$ cat src/rtl/word_store_pkg.sv
// Shared types and widths for the word store sequencer.
package word_store_pkg;

  localparam int unsigned BYTE_W = 8;
  localparam int unsigned WORD_W = 16;

  typedef enum logic [1:0] {
    IDLE      = 2'd0,
    WR_FIRST  = 2'd1,
    WR_SECOND = 2'd2,
    DONE      = 2'd3
  } state_e;

endpackage

$ cat src/rtl/word_store_sequencer.sv
// Stores a 16-bit word into byte-wide memory as two acknowledged write beats.
// Build option WORD_STORE_HI_FIRST_EN selects big-endian beat order (high byte first).
module word_store_sequencer
  import word_store_pkg::*;
#(
  parameter int unsigned ADDR_W = 8
) (
  input  logic              clock,
  input  logic              reset,
  input  logic              start,
  input  logic [WORD_W-1:0] wdata,
  input  logic [ADDR_W-1:0] base_addr,
  output logic              ready,
  output logic              busy,
  output logic              done,
  output logic              mem_we,
  output logic [ADDR_W-1:0] mem_addr,
  output logic [BYTE_W-1:0] mem_data,
  input  logic              mem_ack
);

  state_e              state_q, state_d;
  logic [WORD_W-1:0]   word_q, word_d;
  logic [ADDR_W-1:0]   addr_q, addr_d;
  logic [BYTE_W-1:0]   first_byte, second_byte;

  // Beat byte order; handshake and addressing do not depend on it.
`ifdef WORD_STORE_HI_FIRST_EN
  assign first_byte  = word_q[WORD_W-1:BYTE_W];
  assign second_byte = word_q[BYTE_W-1:0];
`else
  assign first_byte  = word_q[BYTE_W-1:0];
  assign second_byte = word_q[WORD_W-1:BYTE_W];
`endif

  always_ff @(posedge clock or posedge reset) begin
    if (reset) begin
      state_q <= IDLE;
      word_q  <= '0;
      addr_q  <= '0;
    end else begin
      state_q <= state_d;
      word_q  <= word_d;
      addr_q  <= addr_d;
    end
  end

  // Next state plus Moore output decode; memory bus reads zero outside a beat.
  always_comb begin
    state_d  = state_q;
    word_d   = word_q;
    addr_d   = addr_q;
    ready    = 1'b0;
    busy     = 1'b0;
    done     = 1'b0;
    mem_we   = 1'b0;
    mem_addr = '0;
    mem_data = '0;
    case (state_q)
      IDLE: begin
        ready = 1'b1;
        if (start) begin
          word_d  = wdata;
          addr_d  = base_addr;
          state_d = WR_FIRST;
        end
      end
      WR_FIRST: begin
        busy     = 1'b1;
        mem_we   = 1'b1;
        mem_addr = addr_q;
        mem_data = first_byte;
        if (mem_ack) state_d = WR_SECOND;
      end
      WR_SECOND: begin
        busy     = 1'b1;
        mem_we   = 1'b1;
        mem_addr = addr_q + ADDR_W'(1);
        mem_data = second_byte;
        if (mem_ack) state_d = DONE;
      end
      DONE: begin
        ready = 1'b1;
        done  = 1'b1;
        if (start) begin
          word_d  = wdata;
          addr_d  = base_addr;
          state_d = WR_FIRST;
        end else begin
          state_d = IDLE;
        end
      end
      default: state_d = IDLE;
    endcase
  end

endmodule

$ cat config.mk
export PLATFORM = ihp-sg13g2
export DESIGN_NAME = word_store_sequencer
export DESIGN_NICKNAME = d
export VERILOG_FILES = /design/src/rtl/word_store_pkg.sv /design/src/rtl/word_store_sequencer.sv
export SDC_FILE = /design/constraint.sdc
export NUM_CORES = 1
export LEC_CHECK = 0
export BUFFER_PORTS_ARGS = -buffer_cell sg13g2_buf_2
export CELL_PAD_IN_SITES_DETAIL_PLACEMENT = 1
export CELL_PAD_IN_SITES_GLOBAL_PLACEMENT = 2
export CORE_MARGIN = 22
export CORE_UTILIZATION = 30
export DETAILED_ROUTE_END_ITERATION = 8
export HOLD_SLACK_MARGIN = 0.06
export PLACE_DENSITY = 0.79
export SETUP_SLACK_MARGIN = 0.02
export SYNTH_ARGS = -nofsm -noshare
export SYNTH_HDL_FRONTEND = slang
export SYNTH_SLANG_ARGS = --single-unit
$ cat constraint.sdc
create_clock -name clock -period 0.9 [get_ports clock]
set_input_delay 0.18 -clock clock [delete_from_list [all_inputs] [get_ports clock]]
set_output_delay 0.18 -clock clock [all_outputs]
set_load 0.01 [all_outputs]
==> results of run 1 <==
final timing paths:
| kind | startpoint | end | slack [ns] | cells after the start |
|---|---|---|---|---|
| worst max-delay path | state_q[0]$_DFFE_PP0P_ | mem_addr[0] | -0.29 | 6 |
| worst min-delay path | wdata[0] | word_q[0]$_DFFE_PP0P_ | 0.17 | 2 |
| worst max register to register | state_q[0]$_DFFE_PP0P_ | word_q[11]$_DFFE_PP0P_ | -0.06 | 5 |
| worst min register to register | word_q[0]$_DFFE_PP0P_ | word_q[0]$_DFFE_PP0P_ | 0.32 | 1 |
| max in group asynchronous | reset | addr_q[5]$_DFFE_PP0P_ | 0.36 | 3 |
| min in group asynchronous | reset | addr_q[0]$_DFFE_PP0P_ | 0.32 | 2 |
per-layer routing:
layer / wire length [um] / track usage [%] / vias up
Metal2: 3040 / 10.1 / 509
Metal5: 0 / 0 / -
Metal4: 0 / 0 / 0
Metal3: 2630 / 7.29 / 0
Metal1: - / - / 618
registers in the layout, summed over array words and instances, names as in the netlist:
| register | count |
|---|---|
| word_q | 16 |
| addr_q | 8 |
| state_q | 2 |
final cells by class:
type	instances	share of cell area, %
sequential	26	37.1
timing repair buffer	93	29.9
clock buffer	5	2.10
multi-input combinational	73	28.4
inverter	13	2.20
clock inverter	2	0.314
power breakdown:
group	internal, W	switching, W
combinational	0.00204	0.00130
sequential	0.00239	0.000240
clock	0.000212	0.000250
critical path: cells and delay by family (launching register included):
family | cells | cell delay, ns
DFF | 1 | 0.21
buffers and inverters | 3 | 0.32
AOI/OAI and AO/OA | 1 | 0.06
and+or+nand+nor | 2 | 0.21
what timing repair did:
action / 4_1_cts / 5_1_grt
resized for setup: 10 / 29
cloned: 0 / 0
setup endpoints to repair: 41 / 44
pin swaps: 2 / 4
setup buffers: 2 / 15
cells by family after synthesis:
logic type | share of synthesized area, %
xor+xnor | 1.82
mux | 21.2
compound gates | 7.64
buf+inv | 7.12
flops | 53.2
simple gates | 9.02
through the flow:
| stage | total power (W) | cell area (um^2) |
|---|---|---|
| global route | 0.00679 | 3460 |
| detailed placement | 0.00517 | 3000 |
| global placement | 0.00508 | 3000 |
| finish | 0.00643 | 3460 |
| CTS | 0.00575 | 3140 |
| floorplan | 0.00416 | 2400 |
placed cells by master (no fill, tap or decap), types with 2 or more instances in the layout:
cell      count
nor3_1        2
buf_4         6
nor2b_1       2
nor2_1        2
dfrbpq_1     21
nand4_1       2
dfrbpq_2      5
inv_1        14
or3_1         2
nor2b_2       3
nand2_1       5
mux2_1       28
buf_1        25
buf_8        11
xor2_1        2
o21ai_1       6
buf_16        2
buf_2        54
a22oi_1       9
==> impl_results.md, run 1 <==
- Outcome: finished, violations left
- Failing checks: setup timing
- Mean Syn Cell Area: 20.1 um^2
- Vias: around 1,100
- Clk root buf: buf_4
- First-pass GRT wire length: 8220 um
- Fmax: 0.843 GHz
- Max-fanout violation count: 0
- Yosys reg bits: 26
- CP max stage cell: dfrbpq_2
- Area leader, netlist: dfrbpq_1
- Data required time of the worst path: 0.72 ns
- Rows: 23
- Final Non-Filler Cells: 212
- Worst-Margin Slew: 0.170 ns
- # setup viols final: between 40 and 50
- Syn Inst Count: 119
- Crit end category: output port
- Buffers on Ports: 47
- Cell total after placement: 190
- Final ANT Viol Nets: 0
- HP Class: input pin to register
- Post-synth top flop: dfrbpq_1
- Max Cap Viol: 0
- CP max stage delay: 0.21 ns
- Peak VDD IR: 14.2 mV
- Core Area: ~7700 um^2
- Post-Synthesis Cell Area: 2400 um^2
- Hpwl dp: 4530 um
- Setup WS pre-CTS: -0.0919 ns
- Routed WL: 5670 um
- DR pass1 iterations: 2
- Most numerous cell in the Yosys netlist: mux2_1
- Antenna violations before repair: 0
- CTS Hold Bufs: 0
- Seq. cell area: around 1300 um^2
- CTS buffer count: 5
- Hold Violations, Final: 0
- Layout cell share with drive strength beyond 1: slightly above 40%
- Die width: 133 um
- Hold_ws: 0.173 ns
- Drt drc: 0
- Crit path DAT: 1.01 ns
- Tcrit/Tclk final: 132%
- Routed len/inst: 26.7 um
- Leakage power: about 280 nW
- Clk Latency, worst-skew pair: 0.19 ns
- Initial Utilization: 31.0%
- Footprint of the multi-input gates: 983 um^2
- Synth-to-layout area growth: 44.5%
- Antenna Diode Count: 0
- Grt ovf: 0
- Placer Congestion: between 0.5 and 0.6
- DRT iter0 DRCs: 48
- Pins Over Slew Limit: 0
- Critical path class: register to output port
- RSZ-0062 raised after global routing: true
- CP dominant cell by count: buf_2
- Sink Count: 26
- Synth top area share: between 50 and 60%
- CTS clk-pin slew, worst paths: 0.05 ns
- Net count after synthesis: 147
- Crit path max fanout: 5
- Maximum clock path buffer count: 2
- Cell variety after synth: 20
- GRT Total Usage: 4.27%
- Setup TNS: -5.36 ns
- Filler Cell Count: between 500 and 600
- Via density: 5.32
- Max-slew headroom: 93.2%
- Layout Skew: 0.00299 ns
- Tap cells: 0
- I/O Pins: 48
- DIE AREA: 17,800 um^2
- Layout Utilization: 44.8%
- Largest net degree at the start of global routing: 9
- Critical Path, Cell by Cell: buf_2 -> nor2b_2 -> buf_8 -> nand2_1 -> o21ai_1 -> buf_2
- Sequential share of the synthesized area: 53.2%
- Minimum clock period: around 1.2 ns
- CTS tree: built
- Post-route setup slack: -0.286 ns
- Vias in the first global route: 1,241
- CTS H-Tree Depth: 2
- Pwr Density: 1860 nW/um^2
- # nets final: 240
- Top cells by area, synth: dfrbpq_1 (53%), mux2_1 (21%), a22oi_1 (4.1%)
- Synth warn: 1
- Synth top cells by count: mux2_1 (28), dfrbpq_1 (26), inv_1 (13), a22oi_1 (9), o21ai_1 (6)
- Die height: 133 um
- Startpoint types: register
Power figures use the tool's default switching activity.
==> run 2, diff against run 1 <==
CTS_BUF_LIST = sg13g2_buf_8 sg13g2_buf_16   (was not set)
==> run 2 against run 1 <==
- critical endpoint unchanged
- largest power group unchanged
- count of clock-buffer cells in the layout unchanged
- fmax up 6.8%
- setup slack better by 0.076 ns
- highest routed layer is now Metal4
- critical path depth unchanged
- critical path type unchanged
- register-to-register slack better by 0.03 ns
- the flow still finishes with violations (setup timing)
==> impl_results.md, run 2 (synthesis gave the netlist of run 1 again) <==
- Initial Utilization: 31.0% (unchanged)
- Data required time of the worst path: 0.72 ns (about the same)
- Routed len/inst: 27.2 um (+1.7%)
- Top Registers: word_q (16), addr_q (8), state_q (2)
- Antenna violations before repair: 0 (unchanged)
- Final ANT Viol Nets: 0 (unchanged)
- Layout cell share with drive strength beyond 1: 40.6% (-0.46 points)
- Max FFs per register: 16 (unchanged)
- Outcome: finished, violations left
- Crit path DAT: 0.93 ns (-0.08 ns)
- Setup WS pre-CTS: -0.0919 ns (unchanged)
- Crit path max fanout: 5 (unchanged)
- Crit end category: output port
- Placed cell areas: 3000 um^2 (unchanged)
- Minimum clock period: 1.11 ns (-0.0759 ns)
- Die width: 133 um (unchanged)
- CTS buffer count: 5 (unchanged)
- RSZ-0062 raised after global routing: true
- Max-slew headroom: 93.2% (about the same)
- Placer Congestion: 0.531 (unchanged)
- Buffers on Ports: 47 (unchanged)
- Clk Latency, worst-skew pair: 0.14 ns (-0.05 ns)
- Hold Startpoint: wdata[0]
- Sink Count: 26 (unchanged)
- Startpoint types: register
- Die height: 133 um (unchanged)
- CTS tree: built
- Design Area, Final: 3450 um^2 (-0.31%)
- I/O Pins: 48 (unchanged)
- CTS Hold Bufs: 0 (unchanged)
- RR Startpoint: state_q[0]$_DFFE_PP0P_
- Via density: 5.41 (+1.8%)
- Buf/Inv on CP: 3 (unchanged)
- Post-route setup slack: -0.210 ns (+0.0759 ns)
- Switching share of total power: 27.2% (-0.67 points)
- Hold Violations, Final: 0 (unchanged)
- Hpwl dp: 4530 um (unchanged)
- Core Area: 7720 um^2 (unchanged)
- Critical path class: register to output port
- Worst Setup SP: state_q[0]$_DFFE_PP0P_
- Tap cells: 0 (unchanged)
- Register share of total power: 40.1% (-0.8 points)
- Pins Over Slew Limit: 0 (unchanged)
- Vias in the first global route: 1,243 (+0.16%)
- Commonest non-fill, non-tap cells in the layout: buf_2 (53), mux2_1 (28), dfrbpq_1 (22), buf_1 (22), buf_8 (15)
- Failing checks: setup timing
- Pwr Density: 1900 nW/um^2 (+2.4%)
- CP max stage cell: dfrbpq_2
- Critical Path, Cell by Cell: buf_2 -> nor2b_2 -> buf_8 -> nand2_1 -> o21ai_1 -> buf_2
- Layout Skew: 0.00141 ns (-0.00158 ns)
- Tcrit/Tclk final: 123% (-8.4 points)
- HP Class: input pin to register
- Max Cap Viol: 0 (unchanged)
- Largest net degree at the start of global routing: 9 (unchanged)
- Worst-case reg-to-reg path depth: 5 (unchanged)
- Pint: 0.00477 W (+3.0%)
- CP top delay family: buffers and inverters
- Comb pwr share: 49.2% (-2.7 points)
- Hold Crit Depth: 2 (unchanged)
- CTS clk-pin slew, worst paths: 0.03 ns (-0.02 ns)
- Grt ovf: 0 (unchanged)
- Synth-to-layout area growth: 44.1%
- Biggest register: word_q
- Power share of the clock group: 10.7% (+3.5 points)
- Commonest non-fill, non-tap cell in the layout: buf_2
- Max-fanout violation count: 0 (unchanged)
- Leakage power: 278 nW (+0.61%)
- Switching pwr: 0.00179 W (-0.39%)
- CP max stage delay: 0.20 ns (about the same)
- First-pass GRT wire length: 8250 um (+0.44%)
- Peak VDD IR: 17.3 mV (+22%)
- Worst-Margin Slew: 0.170 ns (+0.0000567 ns)
- CP dominant cell by count: buf_2
- Total Power: 0.00656 W (+2.0%)
- DR pass1 iterations: 4 (+2)
- Fmax: 0.901 GHz (+6.8%)
- Antenna Diode Count: 0 (unchanged)
- Vias: 1,120 (-0.62%)
- Maximum clock path buffer count: 2 (unchanged)
- Routed WL: 5630 um (-0.69%)
- DRT iter0 DRCs: 65 (+35%)
- Drt drc: 0 (unchanged)
- Clk root buf: buf_8
- CTS H-Tree Depth: 2 (unchanged)
- DIE AREA: 17,800 um^2 (unchanged)
- Critical path depth in cells: 6 (unchanged)
- # setup viols final: 41 (-4.7%)
- GRT Total Usage: 4.33% (+0.057 points)
- # nets final: 235 (-2.1%)
- Rows: 23 (unchanged)
## run 2: final timing paths
path	slack [ns]	endpoint
min in group asynchronous	0.37	addr_q[0]$_DFFE_PP0P_
max reg2reg	-0.03	word_q[11]$_DFFE_PP0P_
max in group asynchronous	0.31	addr_q[5]$_DFFE_PP0P_
min	0.23	word_q[0]$_DFFE_PP0P_
max	-0.21	mem_addr[0]
min reg2reg	0.32	word_q[0]$_DFFE_PP0P_
## run 2: layout make-up
| class | count | area, um^2 |
|---|---|---|
| inverters | 13 | 76.2 |
| repair buffers | 88 | 982 |
| clock buffers | 5 | 118 |
| clock inverters | 2 | 10.9 |
| flip-flops and latches | 26 | 1280 |
| fillers | 527 | 4270 |
| multi-input cells | 73 | 983 |
## run 2: metal layers
metal	wire length, um	vias to the layer above	global-route usage (%)
Metal5	0	-	0
Metal4	26	0	0
Metal3	2600	6	7.09
Metal2	3000	504	10.6
Metal1	-	610	-
## run 2: through the flow
step,util (%),instances,setup TNS (ns),hold slack [ns]
2_1_floorplan,-,119,-0.0642,0.300
3_3_place_gp,38.9,190,-0.446,0.309
3_5_place_dp,38.9,190,-1.37,0.314
4_1_cts,41.7,202,-3.53,0.221
5_1_grt,44.7,207,-6.07,0.220
6_report,44.7,207,-3.40,0.227
## run 2: what timing repair did
action | in CTS | in global routing
pin swaps | 2 | 4
setup buffers | 5 | 7
setup endpoints to repair | 40 | 44
gates resized for setup | 10 | 24
cloned | 0 | 0
## run 2: power by group through the flow
stage / Sequential (W) / Clock [W] / Combinational [W]
6_report: 0.00263 / 0.000701 / 0.00323
5_1_grt: 0.00268 / 0.000754 / 0.00351
4_1_cts: 0.00263 / 0.000716 / 0.00270
3_5_place_dp: 0.00263 / 0 / 0.00254
3_3_place_gp: 0.00260 / 0 / 0.00248
2_1_floorplan: 0.00258 / 0 / 0.00157
==> run 3, diff against run 2 <==
--- a/config.mk
+++ b/config.mk
@@ -15,5 +15,7 @@
 export HOLD_SLACK_MARGIN = 0.06
 export PLACE_DENSITY = 0.79
+export REMOVE_ABC_BUFFERS = 1
 export SETUP_SLACK_MARGIN = 0.02
+export SLEW_MARGIN = 5
 export SYNTH_ARGS = -nofsm -noshare
 export SYNTH_HDL_FRONTEND = slang
==> constraint.sdc (replaced) <==
create_clock -name clock -period 0.9 [get_ports clock]
set_input_delay 0.18 -clock clock [delete_from_list [all_inputs] [get_ports clock]]
set_output_delay 0.18 -clock clock [all_outputs]
set_load 0.1 [all_outputs]
==> run 3 against run 2 <==
- the run still ends with setup timing unresolved
- non-clock buffer count grew 9
- via count rose by 2.9%
- register-to-register slack lost 0.12 ns
- flip-flop and latch count did not move
- first-iteration DRC count down 63%
- global-route usage grew 0.50 points
- clock skew about the same
==> impl_results.md, run 3 (synthesis gave the netlist of run 1 again) <==
- Crit path DAT: 1.02 ns (+0.09 ns)
- Grt ovf: 0 (unchanged)
- Via density: 5.33 (-1.4%)
- DR pass1 iterations: 4 (unchanged)
- Core Area: 7720 um^2 (unchanged)
- Worst-Margin Slew: 0.229 ns (+0.0591 ns)
- Buf/Inv on CP: 5 (+2)
- CTS tree: built
- DRT iter0 DRCs: 24 (-63%)
- Die width: 133 um (unchanged)
- Drt drc: 0 (unchanged)
- Reg2Reg Capture Point: addr_q[2]$_DFFE_PP0P_
- Largest net degree at the start of global routing: 9 (unchanged)
- Antenna Diode Count: 0 (unchanged)
- Synth-to-layout area growth: 76.1%
- CTS buffer count: 5 (unchanged)
- RSZ-0062 raised after global routing: true
- Buffers on Ports: 47 (unchanged)
- Max Cap Viol: 0 (unchanged)
- Clk root buf: buf_8
- Worst Setup SP: state_q[0]$_DFFE_PP0P_
- Max-fanout violation count: 0 (unchanged)
- Tap cells: 0 (unchanged)
- Data required time of the worst path: 0.72 ns (about the same)
- Biggest register: word_q
- Top Registers: word_q (16), addr_q (8), state_q (2)
- # nets final: 244 (+3.8%)
- Clk Latency, worst-skew pair: 0.14 ns (about the same)
- Die height: 133 um (unchanged)
- Hold EP: word_q[12]$_DFFE_PP0P_
- DRT Metal2 WL: 3420 um (+14%)
- Setup WS pre-CTS: -0.223 ns (-0.131 ns)
- Placer Congestion: 0.539 (+1.4%)
- Hpwl dp: 5030 um (+11%)
- GRT Total Usage: 4.83% (+0.50 points)
- Minimum clock period: 1.20 ns (+0.0920 ns)
- Crit path max fanout: 7 (+2)
- Hold Crit Depth: 2 (unchanged)
- Hold Startpoint: wdata[12]
- # setup viols final: 43 (+4.9%)
- Layout Skew: 0.00140 ns (-0.0000165 ns)
- Outcome: finished, violations left
- HP Class: input pin to register
- Hold Violations, Final: 0 (unchanged)
- Initial Utilization: 31.0% (unchanged)
- Commonest non-fill, non-tap cell in the layout: buf_2
- DIE AREA: 17,800 um^2 (unchanged)
- CTS H-Tree Depth: 2 (unchanged)
- Fmax: 0.832 GHz (-7.7%)
- Routed len/inst: 28.7 um (+5.5%)
- Startpoint types: register
- Reg-to-reg slack, setup: -0.15 ns (-0.12 ns)
- Layout cell share with drive strength beyond 1: 47.2% (+6.6 points)
- Critical path class: register to output port
- Max-slew headroom: 90.9% (-2.4 points)
- I/O Pins: 48 (unchanged)
- Routed WL: 6190 um (+10%)
- Critical Path, Cell by Cell: buf_2 -> nor2b_2 -> buf_2 -> buf_8 -> a22oi_1 -> inv_2 -> buf_16
- Max FFs per register: 16 (unchanged)
- Pins Over Slew Limit: 0 (unchanged)
- CTS clk-pin slew, worst paths: 0.03 ns (about the same)
- Maximum clock path buffer count: 2 (unchanged)
- Final ANT Viol Nets: 0 (unchanged)
- CP max stage delay: 0.22 ns (+0.02 ns)
- First-pass GRT wire length: 9350 um (+13%)
- CP max stage cell: dfrbpq_2
- Worst-case reg-to-reg path depth: 5 (unchanged)
- Post-route setup slack: -0.302 ns (-0.0920 ns)
- Sink Count: 26 (unchanged)
- Rows: 23 (unchanged)
- Vias: 1,152 (+2.9%)
- Crit end category: output port
- CP dominant cell by count: buf_2
- Tcrit/Tclk final: 134% (+10 points)
- Vias in the first global route: 1,321 (+6.3%)
- Failing checks: setup timing
- Metal3 wire len: 2740 um (+5.2%)
- RR Startpoint: state_q[0]$_DFFE_PP0P_
- Commonest non-fill, non-tap cells in the layout: buf_2 (35), buf_1 (30), mux2_1 (25), dfrbpq_1 (21), buf_16 (19)
- CP top delay family: buffers and inverters
- Metal4 routed WL: 39 um (+50%)
- Antenna violations before repair: 0 (unchanged)
==> run 3: area by class of cell <==
type	count	area, um^2
Multi-Input combinational cell	73	1010
Sequential cell	26	1280
Clock inverter	2	10.9
Timing Repair Buffer	97	1690
Inverter	13	99.8
Fill cell	477	3500
Clock buffer	5	118
==> run 3: how the worst max path moves through the flow <==
| stage | endpoint | slack (ns) | depth (start not counted) |
|---|---|---|---|
| 2_1_floorplan | busy | -1.42 | 2 |
| 3_3_place_gp | mem_data[2] | -0.19 | 5 |
| 3_5_place_dp | word_q[7]$_DFFE_PP0P_ | -0.22 | 5 |
| 4_1_cts | mem_addr[5] | -0.27 | 6 |
| 5_1_grt | mem_addr[6] | -0.36 | 5 |
| 6_report | mem_data[0] | -0.30 | 7 |
==> run 3: per-stage QoR <==
| step | hold WS (ns) | utilization, % | std cells | setup TNS, ns | instance area, um^2 |
|---|---|---|---|---|---|
| after detailed placement | 0.313 | 48.4 | 193 | -7.03 | 3740 |
| after global placement | 0.309 | 48.4 | 193 | -5.56 | 3740 |
| after CTS | 0.223 | 53.3 | 214 | -7.70 | 4120 |
| final | 0.230 | 54.6 | 216 | -8.02 | 4220 |
| after global routing | 0.223 | 54.6 | 216 | -11.08 | 4220 |
| after floorplan | 0.300 | - | 112 | -40.64 | 2300 |
==> run 3: timing repair <==
action | CTS | global route
pin swaps | 16 | 15
cloned | 0 | 0
hold buffers | 0 | 0
setup buffers | 17 | 4
setup endpoints to repair | 44 | 44
gates resized for setup | 39 | 16
==> run 3: metal layers <==
layer	track usage (%)	vias up	part of all wire, %
Metal1	-	628	-
Metal2	12.1	518	55
Metal3	7.73	6	44
Metal4	0	0	0.63
Metal5	0	-	0
Power of run 3 is not shown: default switching activity piles up to over one toggle a cycle in this logic, so the estimate is an artifact.
